This run uses the ASAP7 PDK with modified .lib files. The gates' delay, capacitance and power values were changed, so the results differ from those of the original ASAP7. The other PDK files (.lef, .gds, wire RC) are unchanged.

===== src/rtl/triple_reg_scrub.sv =====
// Triplicated register with bitwise majority vote, single-copy scrubbing,
// saturating error counters, sticky uncorrectable flag and fault injection.
module triple_reg_scrub #(
   parameter int unsigned           IN_WIDTH  = 4,
   parameter int unsigned           CNT_WIDTH = 8,
   parameter bit                    SCRUB_EN  = 1'b1,
   parameter logic [IN_WIDTH-1:0]   RST_VAL   = '0
) (
   input  logic                 clk_i,
   input  logic                 rst_i,
   input  logic                 we_i,
   input  logic [IN_WIDTH-1:0]  din_i,
   input  logic                 inj_en_i,
   input  logic [1:0]           inj_sel_i,
   input  logic [IN_WIDTH-1:0]  inj_mask_i,
   input  logic                 clr_i,
   output logic [IN_WIDTH-1:0]  dout_o,
   output logic                 error1_o,
   output logic                 error2_o,
   output logic [CNT_WIDTH-1:0] err1_cnt_o,
   output logic [CNT_WIDTH-1:0] err2_cnt_o,
   output logic                 err2_sticky_o
);

   localparam logic [CNT_WIDTH-1:0] CNT_MAX = '1;

   logic [IN_WIDTH-1:0]  copy_q [3];
   logic [IN_WIDTH-1:0]  copy_d [3];
   logic [IN_WIDTH-1:0]  vote;
   logic                 eq01;
   logic                 eq12;
   logic                 eq02;
   logic                 any_eq;
   logic                 all_eq;
   logic                 err1;
   logic                 err2;
   logic [CNT_WIDTH-1:0] cnt1_q;
   logic [CNT_WIDTH-1:0] cnt2_q;
   logic                 sticky_q;

   assign eq01   = (copy_q[0] == copy_q[1]);
   assign eq12   = (copy_q[1] == copy_q[2]);
   assign eq02   = (copy_q[0] == copy_q[2]);
   assign any_eq = eq01 | eq12 | eq02;
   assign all_eq = eq01 & eq12;

   // two matching pairs imply the third, so "some but not all" is exactly one pair
   assign err1 = any_eq & ~all_eq;
   assign err2 = ~any_eq;

   assign vote = (copy_q[0] & copy_q[1])
               | (copy_q[1] & copy_q[2])
               | (copy_q[0] & copy_q[2]);

   always_comb begin
      for (int k = 0; k < 3; k++) begin
         copy_d[k] = copy_q[k];
         if (we_i) begin
            copy_d[k] = din_i;
         end else if (inj_en_i && (inj_sel_i == 2'(k))) begin
            copy_d[k] = copy_q[k] ^ inj_mask_i;
         end else if (SCRUB_EN && err1) begin
            copy_d[k] = vote;
         end
      end
   end

   always_ff @(posedge clk_i or posedge rst_i) begin
      if (rst_i) begin
         for (int k = 0; k < 3; k++) begin
            copy_q[k] <= RST_VAL;
         end
      end else begin
         for (int k = 0; k < 3; k++) begin
            copy_q[k] <= copy_d[k];
         end
      end
   end

   // clear wins over a same-cycle increment or sticky set
   always_ff @(posedge clk_i or posedge rst_i) begin
      if (rst_i) begin
         cnt1_q   <= '0;
         cnt2_q   <= '0;
         sticky_q <= 1'b0;
      end else if (clr_i) begin
         cnt1_q   <= '0;
         cnt2_q   <= '0;
         sticky_q <= 1'b0;
      end else begin
         if (err1 && (cnt1_q != CNT_MAX)) begin
            cnt1_q <= cnt1_q + 1'b1;
         end
         if (err2 && (cnt2_q != CNT_MAX)) begin
            cnt2_q <= cnt2_q + 1'b1;
         end
         if (err2) begin
            sticky_q <= 1'b1;
         end
      end
   end

   assign dout_o        = vote;
   assign error1_o      = err1;
   assign error2_o      = err2;
   assign err1_cnt_o    = cnt1_q;
   assign err2_cnt_o    = cnt2_q;
   assign err2_sticky_o = sticky_q;

endmodule


===== config.mk =====
export PLATFORM = asap7
export DESIGN_NAME = triple_reg_scrub
export DESIGN_NICKNAME = d
export VERILOG_FILES = /design/src/rtl/triple_reg_scrub.sv
export SDC_FILE = /design/constraint.sdc
export NUM_CORES = 1
export LEC_CHECK = 0
export BC_NLDM_LIB_FILES = /design/modified/asap7sc7p5t_AO_RVT_FF_nldm_211120.lib /design/modified/asap7sc7p5t_INVBUF_RVT_FF_nldm_220122.lib /design/modified/asap7sc7p5t_OA_RVT_FF_nldm_211120.lib /design/modified/asap7sc7p5t_SIMPLE_RVT_FF_nldm_211120.lib /design/modified/asap7sc7p5t_SEQ_RVT_FF_nldm_220123.lib
export BUFFER_PORTS_ARGS = -buffer_cell BUFx2_ASAP7_75t_R
export CORE_ASPECT_RATIO = 1.4
export CORE_UTILIZATION = 35
export CORNER = BC
export DETAILED_ROUTE_END_ITERATION = 12
export PLACE_DENSITY_LB_ADDON = 0.25
export SYNTH_ARGS = -nofsm -noshare
export SYNTH_HDL_FRONTEND = slang
export SYNTH_SLANG_ARGS = --single-unit

===== constraint.sdc =====
# times in ps, capacitances in fF
create_clock -name clk_i -period 310 [get_ports clk_i]
set_input_delay 31 -clock clk_i [delete_from_list [all_inputs] [get_ports clk_i]]
set_output_delay 31 -clock clk_i [all_outputs]
set_load 10 [all_outputs]

===== asap7_excerpts/config.mk =====
# From asap7/config.mk (excerpt)
# A value set with ?= is a default, which the design's own settings replace.
export DONT_USE_CELLS          = *x1p*_ASAP7* *xp*_ASAP7*
export DONT_USE_CELLS          += SDF* ICG*
export IO_PLACER_H             ?= M4
export IO_PLACER_V             ?= M5
export PLACE_DENSITY ?= 0.60
export MIN_ROUTING_LAYER       ?= M2
export MIN_CLK_ROUTING_LAYER   ?= M4
export MAX_ROUTING_LAYER       ?= M7

===== asap7_excerpts/tech.lef =====
# From asap7/lef/asap7_tech_1x_201209.lef (excerpt)
LAYER M1
  TYPE ROUTING ;
  DIRECTION VERTICAL ;
  PITCH 0.036 ;
  WIDTH 0.018 ;
END M1
LAYER M2
  TYPE ROUTING ;
  DIRECTION HORIZONTAL ;
  WIDTH 0.018 ;
  PITCH 0.045 0.036 ;
END M2
LAYER M3
  TYPE ROUTING ;
  DIRECTION VERTICAL ;
  PITCH 0.036 ;
  WIDTH 0.018 ;
END M3
LAYER M4
  TYPE ROUTING ;
  DIRECTION HORIZONTAL ;
  PITCH 0.048 ;
  WIDTH 0.024 ;
END M4
LAYER M5
  TYPE ROUTING ;
  DIRECTION VERTICAL ;
  PITCH 0.048 ;
  WIDTH 0.024 ;
END M5
LAYER M6
  TYPE ROUTING ;
  DIRECTION HORIZONTAL ;
  PITCH 0.064 ;
  WIDTH 0.032 ;
END M6
LAYER M7
  TYPE ROUTING ;
  DIRECTION VERTICAL ;
  PITCH 0.064 ;
  WIDTH 0.032 ;
  TYPE ROUTING ;
  DIRECTION VERTICAL ;
END M7
# From asap7/lef/asap7sc7p5t_28_R_1x_220121a.lef (excerpt)
SITE asap7sc7p5t
  CLASS CORE ;
  SIZE 0.054 BY 0.270 ;
END asap7sc7p5t

===== asap7_excerpts/setRC.tcl =====
# From asap7/setRC.tcl (excerpt)
# kohm/um and fF/um, for estimates until the routed wires are extracted.
set_layer_rc -layer M2 -resistance 4.62311E-02 -capacitance 1.84542E-01
set_layer_rc -layer M3 -resistance 3.63251E-02 -capacitance 1.53955E-01
set_layer_rc -layer M4 -resistance 2.03083E-02 -capacitance 1.89434E-01
set_layer_rc -layer M5 -resistance 1.93005E-02 -capacitance 1.71593E-01
set_layer_rc -layer M6 -resistance 1.18619E-02 -capacitance 1.76146E-01
set_layer_rc -layer M7 -resistance 1.25311E-02 -capacitance 1.47030E-01
set_wire_rc -signal -resistance 3.23151E-02 -capacitance 1.73323E-01
set_wire_rc -clock -resistance 5.13971E-02 -capacitance 1.44549E-01

===== asap7_excerpts/modified/cells.lib =====
/* modified .lib: these are not the original PDK's values */
/* Excerpt of the modified library that the flow read. It holds, for a selection of cell families,
   the type with the most instances after synthesis of the first run. Some cells of the worst setup
   path after synthesis of the first run are included. Delay tables are given for some arcs of that
   path, cut to the rows and columns near its slews and loads. Where several tables fit an arc's
   edges, the slowest sets its delay; tables that set no delay on this path are left out. Further
   tables are examples, with their first few index points only. All files have the units and
   conditions of the first. Other cells, attributes and tables are omitted. */
/* /design/modified/asap7sc7p5t_AO_RVT_FF_nldm_211120.lib (modified) */
library (asap7sc7p5t_AO_RVT_FF_nldm_211120) {
  delay_model : table_lookup;
  capacitive_load_unit (1,ff);
  leakage_power_unit : "1pW";
  time_unit : "1ps";
  voltage_unit : "1V";
  input_threshold_pct_fall : 50;
  input_threshold_pct_rise : 50;
  nom_voltage : 0.77;
  output_threshold_pct_fall : 50;
  output_threshold_pct_rise : 50;
  slew_lower_threshold_pct_fall : 10;
  slew_lower_threshold_pct_rise : 10;
  slew_upper_threshold_pct_fall : 90;
  slew_upper_threshold_pct_rise : 90;
  lu_table_template (delay_template_7x7_x1) {
    variable_1 : input_net_transition;
    variable_2 : total_output_net_capacitance;
  }
  cell (AO21x1_ASAP7_75t_R) {
    area : 0.08748;
    leakage_power () {
      value : 33.6262;
    }
    pin (Y) {
      direction : output;
      function : "(A1 * A2) + (B)";
      max_capacitance : 46.08;
    }
    pin (A1) {
      direction : input;
      capacitance : 0.626208;
    }
    pin (A2) {
      direction : input;
      capacitance : 0.640515;
    }
    pin (B) {
      direction : input;
      capacitance : 0.640808;
    }
  }
  cell (AO32x1_ASAP7_75t_R) {
    area : 0.11664;
    pin (Y) {
      direction : output;
      function : "(A1 * A2 * A3) + (B1 * B2)";
      max_capacitance : 46.08;
      timing () {
        related_pin : "A1";
        timing_sense : positive_unate;
        timing_type : combinational;
        when : "(A2 * A3 * !B1 * !B2)";
        cell_rise (delay_template_7x7_x1) {
          index_1 ("20, 40, 80");
          index_2 ("0.72, 1.44");
          values ( \
            "16.0234, 17.9934", \
            "18.982, 20.9768", \
            "22.8171, 24.8143" \
          );
        }
      }
    }
    pin (A1) {
      direction : input;
      capacitance : 0.561492;
    }
    pin (A2) {
      direction : input;
      capacitance : 0.474434;
    }
    pin (A3) {
      direction : input;
      capacitance : 0.522622;
    }
    pin (B1) {
      direction : input;
      capacitance : 0.490768;
    }
    pin (B2) {
      direction : input;
      capacitance : 0.44752;
    }
  }
}
/* /design/modified/asap7sc7p5t_INVBUF_RVT_FF_nldm_220122.lib (modified) */
library (asap7sc7p5t_INVBUF_RVT_FF_nldm_211120) {
  lu_table_template (delay_template_7x7_x1) {
    variable_1 : input_net_transition;
    variable_2 : total_output_net_capacitance;
  }
  cell (BUFx2_ASAP7_75t_R) {
    area : 0.0729;
    leakage_power () {
      value : 47.8382;
    }
    pin (Y) {
      direction : output;
      function : "A";
      max_capacitance : 92.16;
    }
    pin (A) {
      direction : input;
      capacitance : 0.55396;
    }
  }
  cell (BUFx6f_ASAP7_75t_R) {
    area : 0.1458;
    pin (Y) {
      direction : output;
      function : "A";
      max_capacitance : 184.32;
      timing () {
        related_pin : "A";
        timing_sense : positive_unate;
        timing_type : combinational;
        cell_fall (delay_template_7x7_x1) {
          index_1 ("10, 20, 40");
          index_2 ("5.76, 11.52");
          values ( \
            "14.6844, 17.3901", \
            "17.723, 20.3791", \
            "22.1382, 24.9175" \
          );
        }
      }
    }
    pin (A) {
      direction : input;
      capacitance : 1.27983;
    }
  }
  cell (INVx1_ASAP7_75t_R) {
    area : 0.04374;
    leakage_power () {
      value : 18.2651;
    }
    pin (Y) {
      direction : output;
      function : "!A";
      max_capacitance : 46.08;
    }
    pin (A) {
      direction : input;
      capacitance : 0.711065;
    }
  }
  cell (INVx5_ASAP7_75t_R) {
    area : 0.10206;
    pin (Y) {
      direction : output;
      function : "!A";
      max_capacitance : 184.32;
      timing () {
        related_pin : "A";
        timing_sense : negative_unate;
        timing_type : combinational;
        cell_fall (delay_template_7x7_x1) {
          index_1 ("20, 40, 80");
          index_2 ("5.76, 11.52");
          values ( \
            "8.02748, 11.3422", \
            "10.1872, 14.6102", \
            "12.7701, 18.7316" \
          );
        }
      }
    }
    pin (A) {
      direction : input;
      capacitance : 3.35756;
    }
  }
}
/* /design/modified/asap7sc7p5t_OA_RVT_FF_nldm_211120.lib (modified) */
library (asap7sc7p5t_OA_RVT_FF_nldm_211120) {
  lu_table_template (delay_template_7x7_x1) {
    variable_1 : input_net_transition;
    variable_2 : total_output_net_capacitance;
  }
  power_lut_template (power_template_7x7_x1) {
    variable_1 : input_transition_time;
    variable_2 : total_output_net_capacitance;
  }
  cell (OA211x2_ASAP7_75t_R) {
    area : 0.11664;
    leakage_power () {
      value : 38.4545;
    }
    pin (Y) {
      direction : output;
      function : "(A1 * B * C) + (A2 * B * C)";
      max_capacitance : 92.16;
      timing () {
        related_pin : "A1";
        timing_sense : positive_unate;
        timing_type : combinational;
        cell_rise (delay_template_7x7_x1) {
          index_1 ("5, 10");
          index_2 ("1.44, 2.88");
          values ( \
            "14.1321, 16.2378", \
            "15.1685, 17.2043" \
          );
        }
      }
      internal_power () {
        related_pin : "C";
        when : "(!A1 * A2 * B)";
        rise_power (power_template_7x7_x1) {
          index_1 ("5, 10, 20");
          index_2 ("1.44, 2.88, 5.76");
          values ( \
            "0.336201, 0.34499, 0.358517", \
            "0.333083, 0.341574, 0.355219", \
            "0.329213, 0.336387, 0.340571" \
          );
        }
      }
    }
    pin (A1) {
      direction : input;
      capacitance : 0.600694;
    }
    pin (A2) {
      direction : input;
      capacitance : 0.633165;
    }
    pin (B) {
      direction : input;
      capacitance : 0.485089;
    }
    pin (C) {
      direction : input;
      capacitance : 0.49646;
    }
  }
}
/* /design/modified/asap7sc7p5t_SIMPLE_RVT_FF_nldm_211120.lib (modified) */
library (asap7sc7p5t_SIMPLE_RVT_FF_nldm_250407) {
  lu_table_template (delay_template_7x7) {
    variable_1 : input_net_transition;
    variable_2 : total_output_net_capacitance;
  }
  power_lut_template (power_template_7x7) {
    variable_1 : input_transition_time;
    variable_2 : total_output_net_capacitance;
  }
  cell (AND2x2_ASAP7_75t_R) {
    area : 0.08748;
    cell_leakage_power : 56.6615;
    leakage_power () {
      value : 56.6615;
    }
    pin (Y) {
      direction : output;
      function : "(A * B)";
      max_capacitance : 92.16;
      timing () {
        related_pin : "A";
        timing_sense : positive_unate;
        timing_type : combinational;
        cell_rise (delay_template_7x7) {
          index_1 ("5, 10");
          index_2 ("1.44, 2.88, 5.76");
          values ( \
            "9.52887, 11.1605, 13.9751", \
            "10.1649, 11.795, 14.6058" \
          );
        }
      }
    }
    pin (A) {
      direction : input;
      capacitance : 0.661667;
    }
    pin (B) {
      direction : input;
      capacitance : 0.675103;
    }
  }
  cell (MAJx2_ASAP7_75t_R) {
    area : 0.13122;
    cell_leakage_power : 59.5724;
    leakage_power () {
      value : 59.5724;
    }
    pin (Y) {
      direction : output;
      function : "(A * B) + (A * C) + (B * C)";
      max_capacitance : 92.16;
      timing () {
        related_pin : "A";
        timing_sense : positive_unate;
        timing_type : combinational;
        cell_rise (delay_template_7x7) {
          index_1 ("5, 10, 20");
          index_2 ("1.44, 2.88, 5.76");
          values ( \
            "12.7268, 14.6958, 18.0642", \
            "13.8329, 15.7989, 19.1591", \
            "16.021, 17.9811, 21.3334" \
          );
        }
      }
    }
    pin (A) {
      direction : input;
      capacitance : 0.970331;
    }
    pin (B) {
      direction : input;
      capacitance : 1.83853;
    }
    pin (C) {
      direction : input;
      capacitance : 1.58328;
    }
  }
  cell (NAND2x1_ASAP7_75t_R) {
    area : 0.08748;
    cell_leakage_power : 27.0184;
    leakage_power () {
      value : 27.0184;
    }
    pin (Y) {
      direction : output;
      function : "(!A) + (!B)";
      max_capacitance : 46.08;
    }
    pin (A) {
      direction : input;
      capacitance : 1.07898;
    }
    pin (B) {
      direction : input;
      capacitance : 1.08055;
    }
  }
  cell (NAND3x2_ASAP7_75t_R) {
    area : 0.2916;
    pin (Y) {
      direction : output;
      function : "(!A) + (!B) + (!C)";
      max_capacitance : 92.16;
      timing () {
        related_pin : "B";
        timing_sense : negative_unate;
        timing_type : combinational;
        cell_rise (delay_template_7x7) {
          index_1 ("10, 20, 40");
          index_2 ("5.76, 11.52");
          values ( \
            "13.9222, 20.3057", \
            "16.6397, 23.042", \
            "21.7312, 28.6473" \
          );
        }
      }
    }
    pin (A) {
      direction : input;
      capacitance : 2.8911;
    }
    pin (B) {
      direction : input;
      capacitance : 2.82094;
    }
    pin (C) {
      direction : input;
      capacitance : 2.6173;
    }
  }
  cell (NOR2x1_ASAP7_75t_R) {
    area : 0.08748;
    cell_leakage_power : 20.1841;
    leakage_power () {
      value : 20.1841;
    }
    pin (Y) {
      direction : output;
      function : "(!A * !B)";
      max_capacitance : 46.08;
      timing () {
        related_pin : "A";
        timing_sense : negative_unate;
        timing_type : combinational;
        cell_rise (delay_template_7x7) {
          index_1 ("5, 10, 20");
          index_2 ("11.52, 23.04");
          values ( \
            "21.4687, 39.7033", \
            "22.3111, 40.5543", \
            "23.8546, 42.1022" \
          );
        }
      }
      internal_power () {
        related_pin : "B";
        rise_power (power_template_7x7) {
          index_1 ("5, 10, 20");
          index_2 ("0.72, 1.44, 2.88");
          values ( \
            "0.891649, 0.912255, 0.928828", \
            "0.868739, 0.885827, 0.908347", \
            "0.86469, 0.873361, 0.887723" \
          );
        }
      }
    }
    pin (A) {
      direction : input;
      capacitance : 1.24196;
    }
    pin (B) {
      direction : input;
      capacitance : 1.25878;
    }
  }
  cell (OR3x1_ASAP7_75t_R) {
    area : 0.08748;
    cell_leakage_power : 44.4121;
    leakage_power () {
      value : 44.4121;
    }
    pin (Y) {
      direction : output;
      function : "(A) + (B) + (C)";
      max_capacitance : 46.08;
    }
    pin (A) {
      direction : input;
      capacitance : 0.660232;
    }
    pin (B) {
      direction : input;
      capacitance : 0.619319;
    }
    pin (C) {
      direction : input;
      capacitance : 0.652731;
    }
  }
  cell (OR4x2_ASAP7_75t_R) {
    area : 0.11664;
    pin (Y) {
      direction : output;
      function : "(A) + (B) + (C) + (D)";
      max_capacitance : 92.16;
      timing () {
        related_pin : "D";
        timing_sense : positive_unate;
        timing_type : combinational;
        cell_fall (delay_template_7x7) {
          index_1 ("5, 10");
          index_2 ("2.88, 5.76, 11.52");
          values ( \
            "20.9298, 24.0766, 29.229", \
            "21.4135, 24.5576, 29.7097" \
          );
        }
      }
    }
    pin (A) {
      direction : input;
      capacitance : 0.663523;
    }
    pin (B) {
      direction : input;
      capacitance : 0.62011;
    }
    pin (C) {
      direction : input;
      capacitance : 0.6178;
    }
    pin (D) {
      direction : input;
      capacitance : 0.636012;
    }
  }
  cell (TIEHIx1_ASAP7_75t_R) {
    area : 0.04374;
    cell_leakage_power : 0.33729;
    leakage_power () {
      value : 0.33729;
    }
    pin (H) {
      direction : output;
      function : "1";
    }
  }
  cell (XNOR2x2_ASAP7_75t_R) {
    area : 0.16038;
    cell_leakage_power : 87.9881;
    leakage_power () {
      value : 87.9881;
    }
    pin (Y) {
      direction : output;
      function : "(A * B) + (!A * !B)";
      max_capacitance : 92.16;
    }
    pin (A) {
      direction : input;
      capacitance : 1.3528;
    }
    pin (B) {
      direction : input;
      capacitance : 1.26792;
    }
  }
  cell (XOR2x2_ASAP7_75t_R) {
    area : 0.16038;
    pin (Y) {
      direction : output;
      function : "(A * !B) + (!A * B)";
      max_capacitance : 92.16;
      timing () {
        related_pin : "A";
        timing_sense : positive_unate;
        timing_type : combinational;
        when : "!B";
        cell_fall (delay_template_7x7) {
          index_1 ("5, 10");
          index_2 ("1.44, 2.88");
          values ( \
            "11.2493, 12.796", \
            "12.1708, 13.716" \
          );
        }
      }
    }
    pin (A) {
      direction : input;
      capacitance : 1.24478;
    }
    pin (B) {
      direction : input;
      capacitance : 1.35217;
    }
  }
}
/* /design/modified/asap7sc7p5t_SEQ_RVT_FF_nldm_220123.lib (modified) */
library (asap7sc7p5t_SEQ_RVT_FF_nldm_220123) {
  lu_table_template (delay_template_7x7) {
    variable_1 : input_net_transition;
    variable_2 : total_output_net_capacitance;
  }
  power_lut_template (passive_power_template_7x1) {
    variable_1 : input_transition_time;
  }
  cell (DFFASRHQNx1_ASAP7_75t_R) {
    area : 0.37908;
    leakage_power () {
      value : 80.0818;
    }
    pin (QN) {
      direction : output;
      function : "IQN";
      max_capacitance : 46.08;
      timing () {
        related_pin : "CLK";
        timing_sense : non_unate;
        timing_type : rising_edge;
        cell_fall (delay_template_7x7) {
          index_1 ("5, 10");
          index_2 ("0.72, 1.44");
          values ( \
            "34.3311, 38.0143", \
            "35.7713, 39.4592" \
          );
        }
      }
    }
    pin (CLK) {
      direction : input;
      capacitance : 0.674224;
      internal_power () {
        when : "(!D * !RESETN * !SETN * !QN)";
        rise_power (passive_power_template_7x1) {
          index_1 ("5, 10");
          values ( \
            "0.424815, 0.418668" \
          );
        }
      }
    }
    pin (D) {
      direction : input;
      capacitance : 0.835395;
    }
    pin (RESETN) {
      direction : input;
      capacitance : 1.0759;
    }
    pin (SETN) {
      direction : input;
      capacitance : 1.56038;
    }
    ff (IQN,IQNN) {
      clear : "!SETN";
      clocked_on : "CLK";
      next_state : "!D";
      preset : "!RESETN";
    }
  }
}

# results with the modified .lib
-- The excerpt's cells in the synthesized netlist of the first run
- cells by type (library cell ; count ; area of all instances (um^2)):
    INVx1 ; 42 ; 1.837
    DFFASRHQNx1 ; 29 ; 10.993
    NOR2x1 ; 24 ; 2.100
    OA211x2 ; 17 ; 1.983
    AO21x1 ; 16 ; 1.400
    AND2x2 ; 13 ; 1.137
    XNOR2x2 ; 12 ; 1.925
    XOR2x2 ; 12 ; 1.925
    OR3x1 ; 8 ; 0.700
    BUFx2 ; 8 ; 0.583
    NAND2x1 ; 6 ; 0.525
    BUFx6f ; 5 ; 0.729
    MAJx2 ; 4 ; 0.525
    OR4x2 ; 2 ; 0.233
    NAND3x2 ; 1 ; 0.292
    AO32x1 ; 1 ; 0.117
    INVx5 ; 1 ; 0.102
    TIEHIx1 ; 1 ; 0.044
    types not in the excerpt (14) ; 59 ; 8.384
    total ; 261 ; 35.531

-- Worst setup path after synthesis of the first run, arc by arc
OpenSTA, ideal clock, no wires.
- path type: flip-flop to flip-flop
- clock arrival at the launching flip-flop: 0.0 ps
- arcs (library cell ; arc ; edges ; slew at the input (ps) ; fanout ; output load (fF) ; cell delay (ps) ; arrival at the output (ps)):
    DFFASRHQNx1 ; CLK->QN ; rise->fall ; 0.0 ; 1 ; 1.28 ; 35.7 ; 35.7
    BUFx6f ; A->Y ; fall->fall ; 16.9 ; 5 ; 6.49 ; 17.1 ; 52.9
    XOR2x2 ; A->Y ; fall->fall ; 9.0 ; 1 ; 0.64 ; 11.1 ; 64.0
    OR4x2 ; D->Y ; fall->fall ; 3.9 ; 5 ; 5.97 ; 24.2 ; 88.1
    NAND3x2 ; B->Y ; fall->rise ; 14.3 ; 6 ; 6.50 ; 15.9 ; 104.1
    INVx5 ; A->Y ; rise->fall ; 24.4 ; 9 ; 8.66 ; 10.3 ; 114.3
    NOR2x1 ; A->Y ; fall->rise ; 12.8 ; 6 ; 14.34 ; 27.2 ; 141.6
    AO32x1 ; A1->Y ; rise->rise ; 52.8 ; 1 ; 0.84 ; 20.5 ; 162.1
- arrival: 162.1 ps
- required time: 296.0 ps
- setup slack: 133.9 ps

# results with the modified .lib
==> results.yml, run 1 <==
sta:
  worstMarginPinSlew_ps: 209
  setup_viol_count_final: 0
  hold_ws_ps: 7.83
  final_hold_viol_count: 0
  fin_crit_ps: 272
  slew_viol_final: 0
  relSlewSlack_pct: 34.6
  finalCritPeriodShare_pct: 87.7
  rsz0062_at_grt: "false"
  tns_ps: 0
  max_freq_ghz: 3.68
  finClkSkew_ps: 1.95
critical_path:
  cp_max_fo: 27
  worstReg2RegEnd: "err1_cnt_o[7]"
  cp-end-kind: "primary output"
  rrSetupSlack_ps: 109
  start_kind: "flop"
  worstRegToRegCells: 6
  reg2reg_from: "copy_q[6]"
  cp.required_ps: 279
  critPathArrivalTime_ps: 241
  path_class: "reg -> out"
finish:
  diodes: 0
  nets: 325
  fin_area_um2: 40.3
  synthToLayoutAreaGrowth_pct: 13.3
  drive_gt1_share_pct: 39.9
global_routing:
  grt_pass1_wl_um: 1080
  grt_max_degree: 30
  grtUsageTotal_pct: 5.71
  overflow: 0
  grt_pass1_vias: 2244
worst_hold_path:
  hold_class: "in -> reg"
  hold_depth: 2
  hold_path_end: "err2_cnt_o[7]"
  worstHoldStart: "clr_i"
synth:
  yosysUniqueCellTypes: 32
  synth.most_common_cell: "INVx1"
  yosys.area.top_type_share_pct: 30.9
  synthAdderAreaFrac_pct: 1.48
  synth-simple-area-share_pct: 18.8
  syn_area_um2: 35.5
  ys.flop_type: "DFFASRHQNx1"
  yosysTopAreaCell: "DFFASRHQNx1"
  ys_warn_count: 1
  synth_area_per_cell_um2: 0.136
  synth_xor_area_share_pct: 10.8
  synth-compound-area-share_pct: 25.4
  synthArstFlopShare_pct: 100
  yosysSeqAreaShare_pct: 30.9
  synthCells: 261
  synthTopCellsByCount: "INVx1 (42), DFFASRHQNx1 (29), NOR2x1 (24)"
  synth_comb_area_leader: "compound AO/OA/AOI/OAI gates"
  synth_seq_cells: 29
  netlist_top_cells_area: "DFFASRHQNx1 (31%), OA31x2 (7.4%), NOR2x1 (5.9%)"
power:
  power_density_nw_per_um2: 36300
  ir_drop_mv: 7.16
  power.leakage_nw: 9.66
routing:
  dr.pass1.iters: 4
  via_per_inst: 5.93
  vias: 2355
  drcViolationCount: 0
  wl_per_cell_um: 1.68
  finalWirelength_um: 665
  initialDrtViolationCount: 52
  ant_nets: 0
die:
  ioPinCount: 38
  coreArea_um2: 98.4
  start_util_pct: 36.1
  die_w_um: 10.5
  fp-row-count: 43
  die_y_um: 13.9
  die_area_um2: 146
clocking:
  clockRootBuffer: "BUFx4"
  cts_tree: "built"
  cts_max_level: 2
  postCtsSetupRepairBufs: 0
  clk_path_buf_depth: 2
  clk_latency_ps: 40
  cts_made_buffers: 5
  ctsResizeCount: 0
  clkTransAtPathRegs_ps: 17
  cts_sinks: 29
  cts_hold_buf: 0
outcome:
  status: "complete, no violations"
placed_design:
  gp_congestion: 0.527
  placed_area_um2: 39.5
  dp_hpwl_um: 501
  portBuffers: 37
flow_run:
  cap_violations: 0
## how the worst max path moves through the flow
stage	slack, ps	startpoint	end	cells past startpoint
after floorplan	134	copy_q[6]	err1_cnt_o[7]	7
final	38	copy_q[6]	error1_o	6
after detailed placement	83	copy_q[6]	error1_o	6
after CTS	37	copy_q[6]	error1_o	6
after global routing	28	copy_q[6]	error1_o	6
after global placement	85	copy_q[6]	error1_o	6
## cells in the final DEF (no fill, tap or decap), types with 2 or more instances in the layout
cell type / count
XNOR2x2: 12
NAND2x1: 6
OAI21x1: 6
AO21x1: 16
OR4x2: 2
OA211x2: 17
OR3x1: 8
INVx1: 42
XOR2x2: 12
BUFx2: 37
MAJx2: 4
AOI221x1: 5
OA31x2: 12
DFFASRHQNx1: 29
OR4x1: 6
AOI21x1: 2
OR5x1: 2
AOI211x1: 3
AND2x2: 13
INVx3: 2
TIEHIx1: 29
AND3x1: 7
OA21x2: 4
NOR2x1: 24
BUFx4: 5
## state kept, by name, summed over array words and instances, names as in the netlist
name / count
err2_sticky_o: 1
err2_cnt_o: 8
err1_cnt_o: 8
copy_q: 12
## report_power, final
part	internal [W]	switching, W	leakage, nW	total (W)
clock	0.0000695	0.0000620	0.318	0.000132
combinational	0.000559	0.000457	8.02	0.00102
sequential	0.000223	0.0000896	1.32	0.000312
## kinds of logic (layout without fill, tap and decap cells)
kind of cell / Yosys count / count (layout)
DFF: 29 / 29
buffers and inverters: 66 / 88
adders and majority gates: 4 / 4
other: 1 / 29
AOI/OAI and AO/OA: 66 / 66
and+or+nand+nor: 71 / 71
xor gates and xnor gates: 24 / 24
## layout make-up
type	instances	area [um2]
timing repair buffer	37	2.70
sequential	29	11.0
tap	86	2.51
tie	29	1.27
inverter	43	1.94
fill	538	58.2
clock inverter	2	0.146
multi-input combinational	165	20.1
clock buffer	6	0.627
## critical path, cell delays in order (launching register included)
cell,delay [ps]
DFFASRHQNx1,59
XOR2x2,17
OR4x2,24
NAND3x2,27
INVx5,22
NOR2x1,16
BUFx2,30
## metrics by stage
step                      cells  total power [W]  setup WS (ps)  util, %
after global routing        397          0.00150           28.4     40.9
final                       397          0.00146           38.0     40.9
after floorplan             289          0.00138            134        -
after detailed placement    389          0.00133           82.5     40.1
after global placement      389          0.00133           84.8     40.1
after CTS                   397          0.00147           36.9     40.9
## metal layers
| metal | vias to the layer above | GRT usage (%) | share of wire [%] | wire length, um |
|---|---|---|---|---|
| M4 | 16 | 1.53 | 6.6 | 44 |
| M3 | 104 | 12.4 | 53 | 353 |
| M6 | 0 | 0 | 0 | 0 |
| M7 | - | 0 | 0 | 0 |
| M5 | 0 | 1.87 | 2.7 | 18 |
| M2 | 1299 | 11.8 | 37 | 249 |
| M1 | 936 | - | - | - |
Power figures use the tool's default switching activity.
==> inputs of run 2 (changes only) <==
- CTS_CLUSTER_SIZE: default -> 28
- PLACE_DENSITY: default -> 0.62
- PLACE_DENSITY_LB_ADDON: 0.25 -> default
- SLEW_MARGIN: default -> 10
# results with the modified .lib
==> results.yml, run 2 (synthesized netlist as in run 1, its figures left out) <==
routing:
  finalWirelength_um: 657
  wl_per_cell_um: 1.65
  wl_m2_um: 237
  initialDrtViolationCount: 74
  dr.pass1.iters: 4
  ant_nets: 0
  wl_m4_um: 63
  drcViolationCount: 0
  vias: 2415
  via_per_inst: 6.08
  dr_wl_m3_um: 342
critical_path:
  critPathArrivalTime_ps: 242
  worst_path_max_delay_cell: "DFFASRHQNx1"
  rrSetupSlack_ps: 109
  worstRegToRegCells: 6
  reg2reg_from: "copy_q[6]"
  cp_slowest_stage_delay_ps: 59
  worstReg2RegEnd: "err1_cnt_o[7]"
  path_class: "reg -> out"
  path_cells: "XOR2x2, OR4x2, NAND3x2, INVx5, NOR2x1, BUFx2"
  cp_max_fo: 27
  cp.required_ps: 279
  cp.buffers_inverters: 2
  path_depth: 6
  crit_family: "simple AND/OR/NAND/NOR gates"
  cp-end-kind: "primary output"
  start_kind: "flop"
clocking:
  cts_sinks: 29
  clk_path_buf_depth: 2
  cts_made_buffers: 5
  clk_latency_ps: 40
  clkTransAtPathRegs_ps: 17
  clockRootBuffer: "BUFx4"
  ctsResizeCount: 0
  cts_max_level: 2
  postCtsSetupRepairBufs: 0
  cts_tree: "built"
  cts_hold_buf: 0
power:
  p_comb_share_pct: 70.3
  power_density_nw_per_um2: 36100
  ir_drop_mv: 6.91
  power.leakage_nw: 9.61
  switchingPower_w: 0.000611
  p_sw_share_pct: 42.1
  p_seq_share_pct: 21.5
  power.clock.fraction_pct: 8.2
  p_total_w: 0.00145
  p_int_w: 0.000839
sta:
  fin_crit_ps: 273
  final_hold_viol_count: 0
  slew_viol_final: 0
  max_freq_ghz: 3.66
  setup_viol_count_final: 0
  relSlewSlack_pct: 35.9
  finalCritPeriodShare_pct: 88.2
  rsz0062_at_grt: "false"
  worstMarginPinSlew_ps: 205
  tns_ps: 0
  finClkSkew_ps: 2.52
  postLayoutSetupSlackWorst_ps: 36.6
finish:
  nets: 325
  fillCellCount: 519
  utilization_pct: 40.8
  largest-register: "copy_q"
  largest_reg_flops: 12
  diodes: 0
  final_cell_mix: "INVx1 (42), BUFx2 (37), DFFASRHQNx1 (29), TIEHIx1 (29), NOR2x1 (24)"
  mostFrequentLayoutCell: "INVx1"
  drive_gt1_share_pct: 39.9
  synthToLayoutAreaGrowth_pct: 13.1
placed_design:
  portBuffers: 37
  gp_congestion: 0.528
  dp_hpwl_um: 503
  pre_cts_ws_ps: 82.2
die:
  coreArea_um2: 98.4
  die_area_um2: 146
  die_w_um: 10.5
  fp-row-count: 43
  ioPinCount: 38
  start_util_pct: 36.1
  die_y_um: 13.9
global_routing:
  grt_pass1_wl_um: 1080
  grtUsageTotal_pct: 5.72
  grt_pass1_vias: 2322
  grt_max_degree: 30
  overflow: 0
worst_hold_path:
  worstHoldStart: "clr_i"
  hold_path_end: "err2_cnt_o[7]"
  hold_class: "in -> reg"
  hold_depth: 2
flow_run:
  cap_violations: 0
outcome:
  status: "complete, no violations"
## run 2: cell count changes in the layout (fill, tap and decap cells not counted), sizes merged
cell  previous run  this run
INV             45        46
BUF             43        42
## run 2: per-stage QoR
| step | instances | cell area (um2) | hold slack [ps] |
|---|---|---|---|
| 3_3_place_gp | 389 | 39.5 | 40.3 |
| 6_report | 397 | 40.2 | 7.97 |
| 2_1_floorplan | 289 | 36.8 | 38.6 |
| 4_1_cts | 397 | 40.2 | 7.10 |
| 3_5_place_dp | 389 | 39.5 | 40.7 |
| 5_1_grt | 397 | 40.2 | 7.08 |
## run 2: layout make-up
| class | instances | area (um2) | share of cell area, % |
|---|---|---|---|
| clock inverter | 3 | 0.190 | 0.472 |
| multi-input combinational | 165 | 20.1 | 50.0 |
| sequential | 29 | 11.0 | 27.4 |
| inverter | 43 | 1.94 | 4.83 |
| timing repair buffer | 37 | 2.70 | 6.71 |
| tie | 29 | 1.27 | 3.16 |
| tap | 86 | 2.51 | 6.24 |
| clock buffer | 5 | 0.510 | 1.27 |
## run 2: layer usage
| layer | part of all wire [%] | track usage (%) |
|---|---|---|
| M2 | 36 | 11.4 |
| M3 | 52 | 12.4 |
| M4 | 9.6 | 2.44 |
| M5 | 2.1 | 1.53 |
| M6 | 0 | 0 |
| M7 | 0 | 0 |
## run 2: power by group through the flow
stage / logic [W] / registers [W] / clock network (W)
finish: 0.00102 / 0.000312 / 0.000120
global route: 0.00105 / 0.000317 / 0.000127
CTS: 0.00102 / 0.000313 / 0.000122
detailed placement: 0.00102 / 0.000317 / 0
global placement: 0.00102 / 0.000313 / 0
floorplan: 0.00113 / 0.000249 / 0
## run 2: how the worst max path moves through the flow
stage / from / to
floorplan: copy_q[6] / err1_cnt_o[7]
global placement: copy_q[6] / error1_o
detailed placement: copy_q[6] / error1_o
CTS: copy_q[7] / error1_o
global route: copy_q[6] / error1_o
finish: copy_q[6] / error1_o
## run 2: worst register-to-register path, stage by stage, from the launching register on
cell         delay [ps]
DFFASRHQNx1          59
XOR2x2               18
OR4x2                24
NAND3x2              28
INVx5                24
NOR2x1               18
AO32x1               19
==> inputs of run 3 (changes only) <==
- CORE_UTILIZATION: 35 -> 60
- PLACE_DENSITY: 0.62 -> 0.91
- TNS_END_PERCENT: default -> 5
# results with the modified .lib
==> results.yml, run 3 (synthesized netlist as in run 1, its figures left out) <==
routing:
  ant_nets: 0
  finalWirelength_um: 618
  wl_m4_um: 61
  dr_wl_m3_um: 345
  drcViolationCount: 0
  dr.pass1.iters: 2
  wl_m2_um: 195
  wl_per_cell_um: 1.64
  via_per_inst: 6.34
  vias: 2382
  initialDrtViolationCount: 38
clocking:
  ctsResizeCount: 0
  cts_sinks: 29
  cts_max_level: 2
  clockRootBuffer: "BUFx2"
  postCtsSetupRepairBufs: 0
  clk_path_buf_depth: 2
  clkTransAtPathRegs_ps: 24
  cts_tree: "built"
  cts_hold_buf: 0
  clk_latency_ps: 37
  cts_made_buffers: 5
sta:
  finClkSkew_ps: 3.17
  postLayoutSetupSlackWorst_ps: 32.0
  rsz0062_at_grt: "false"
  relSlewSlack_pct: 35.5
  slew_viol_final: 0
  final_hold_viol_count: 0
  finalCritPeriodShare_pct: 89.7
  tns_ps: 0
  max_freq_ghz: 3.60
  setup_viol_count_final: 0
  worstMarginPinSlew_ps: 206
  fin_crit_ps: 278
outcome:
  status: "complete, no violations"
finish:
  stdcell_count: 376
  diodes: 0
  utilization_pct: 68.9
  largest-register: "copy_q"
  synthToLayoutAreaGrowth_pct: 11.0
  drive_gt1_share_pct: 39.7
  final_cell_mix: "INVx1 (42), BUFx2 (42), DFFASRHQNx1 (29), TIEHIx1 (29), NOR2x1 (24)"
  largest_reg_flops: 12
  nets: 325
critical_path:
  start_kind: "flop"
  cp-end-kind: "primary output"
  cp_max_fo: 27
  path_class: "reg -> out"
  critPathArrivalTime_ps: 247
  cp.required_ps: 279
die:
  die_w_um: 8.50
  coreArea_um2: 57.3
  fp-row-count: 33
  die_area_um2: 94.4
  die_y_um: 11.1
  start_util_pct: 62.1
  ioPinCount: 38
global_routing:
  grt_pass1_wl_um: 1000
  grt_pass1_vias: 2228
  grtUsageTotal_pct: 8.45
  grt_max_degree: 30
  overflow: 0
power:
  ir_drop_mv: 7.75
  p_comb_share_pct: 71.3
  power.clock.fraction_pct: 7.0
  power_density_nw_per_um2: 36300
  p_sw_share_pct: 42.4
  switchingPower_w: 0.000606
  power.leakage_nw: 9.53
  p_seq_share_pct: 21.7
  p_int_w: 0.000824
flow_run:
  cap_violations: 0
worst_hold_path:
  hold_class: "in -> reg"
placed_design:
  pre_cts_ws_ps: 82.9
  dp_hpwl_um: 490
  portBuffers: 37
  dp.cells: 369
  gp_congestion: 0.545
## run 3: changes by cell type in the layout (fill, tap and decap cells not counted), sizes merged
cell / delta
INV: -2
BUF: +1
## run 3: metrics by stage
| step | total power (W) | hold WS (ps) | cell area [um2] |
|---|---|---|---|
| 2_1_floorplan | 0.00138 | 38.6 | 36.8 |
| 3_3_place_gp | 0.00132 | 40.3 | 38.9 |
| 3_5_place_dp | 0.00133 | 41.6 | 38.9 |
| 4_1_cts | 0.00143 | 9.36 | 39.4 |
| 5_1_grt | 0.00146 | 8.98 | 39.4 |
| 6_report | 0.00143 | 10.9 | 39.4 |
## run 3: power groups by stage
stage / logic (W) / clock network (W) / registers [W]
6_report: 0.00102 / 0.0000995 / 0.000311
5_1_grt: 0.00104 / 0.000104 / 0.000315
4_1_cts: 0.00102 / 0.000100 / 0.000311
3_5_place_dp: 0.00102 / 0 / 0.000316
3_3_place_gp: 0.00101 / 0 / 0.000312
2_1_floorplan: 0.00113 / 0 / 0.000249
## run 3: cell type report
type / count / area (um2)
Tap cell: 66 / 1.92
Multi-Input combinational cell: 165 / 20.1
Inverter: 43 / 1.94
Tie cell: 29 / 1.27
Fill cell: 292 / 17.8
Clock inverter: 1 / 0.0583
Timing Repair Buffer: 37 / 2.70
Sequential cell: 29 / 11.0
Clock buffer: 6 / 0.481
## run 3: routing by layer
metal | up-vias | global-route usage, % | share of wire [%]
M1 | 935 | - | -
M2 | 1290 | 16.2 | 32
M3 | 140 | 19.4 | 56
M4 | 17 | 2.56 | 9.9
M5 | 0 | 2.58 | 2.6
M6 | 0 | 0 | 0
M7 | - | 0 | 0
## run 3: worst paths after layout
path,cells past startpoint,start,slack (ps),endpoint
worst max-delay path,6,copy_q[7],32,error1_o
worst min-delay path,2,clr_i,11,err2_cnt_o[7]
worst max register to register,6,copy_q[0],102,err1_cnt_o[7]
worst min register to register,1,err2_cnt_o[7],42,err2_cnt_o[7]
max in group asynchronous,2,rst_i,233,err1_cnt_o[6]
min in group asynchronous,2,rst_i,45,err2_cnt_o[6]
## run 3: worst max-delay path, cell delays in order (launching register included)
cell         delay (ps)
DFFASRHQNx1          61
XOR2x2               18
OR4x2                24
NAND3x2              26
INVx5                19
NOR2x1               17
BUFx2                30
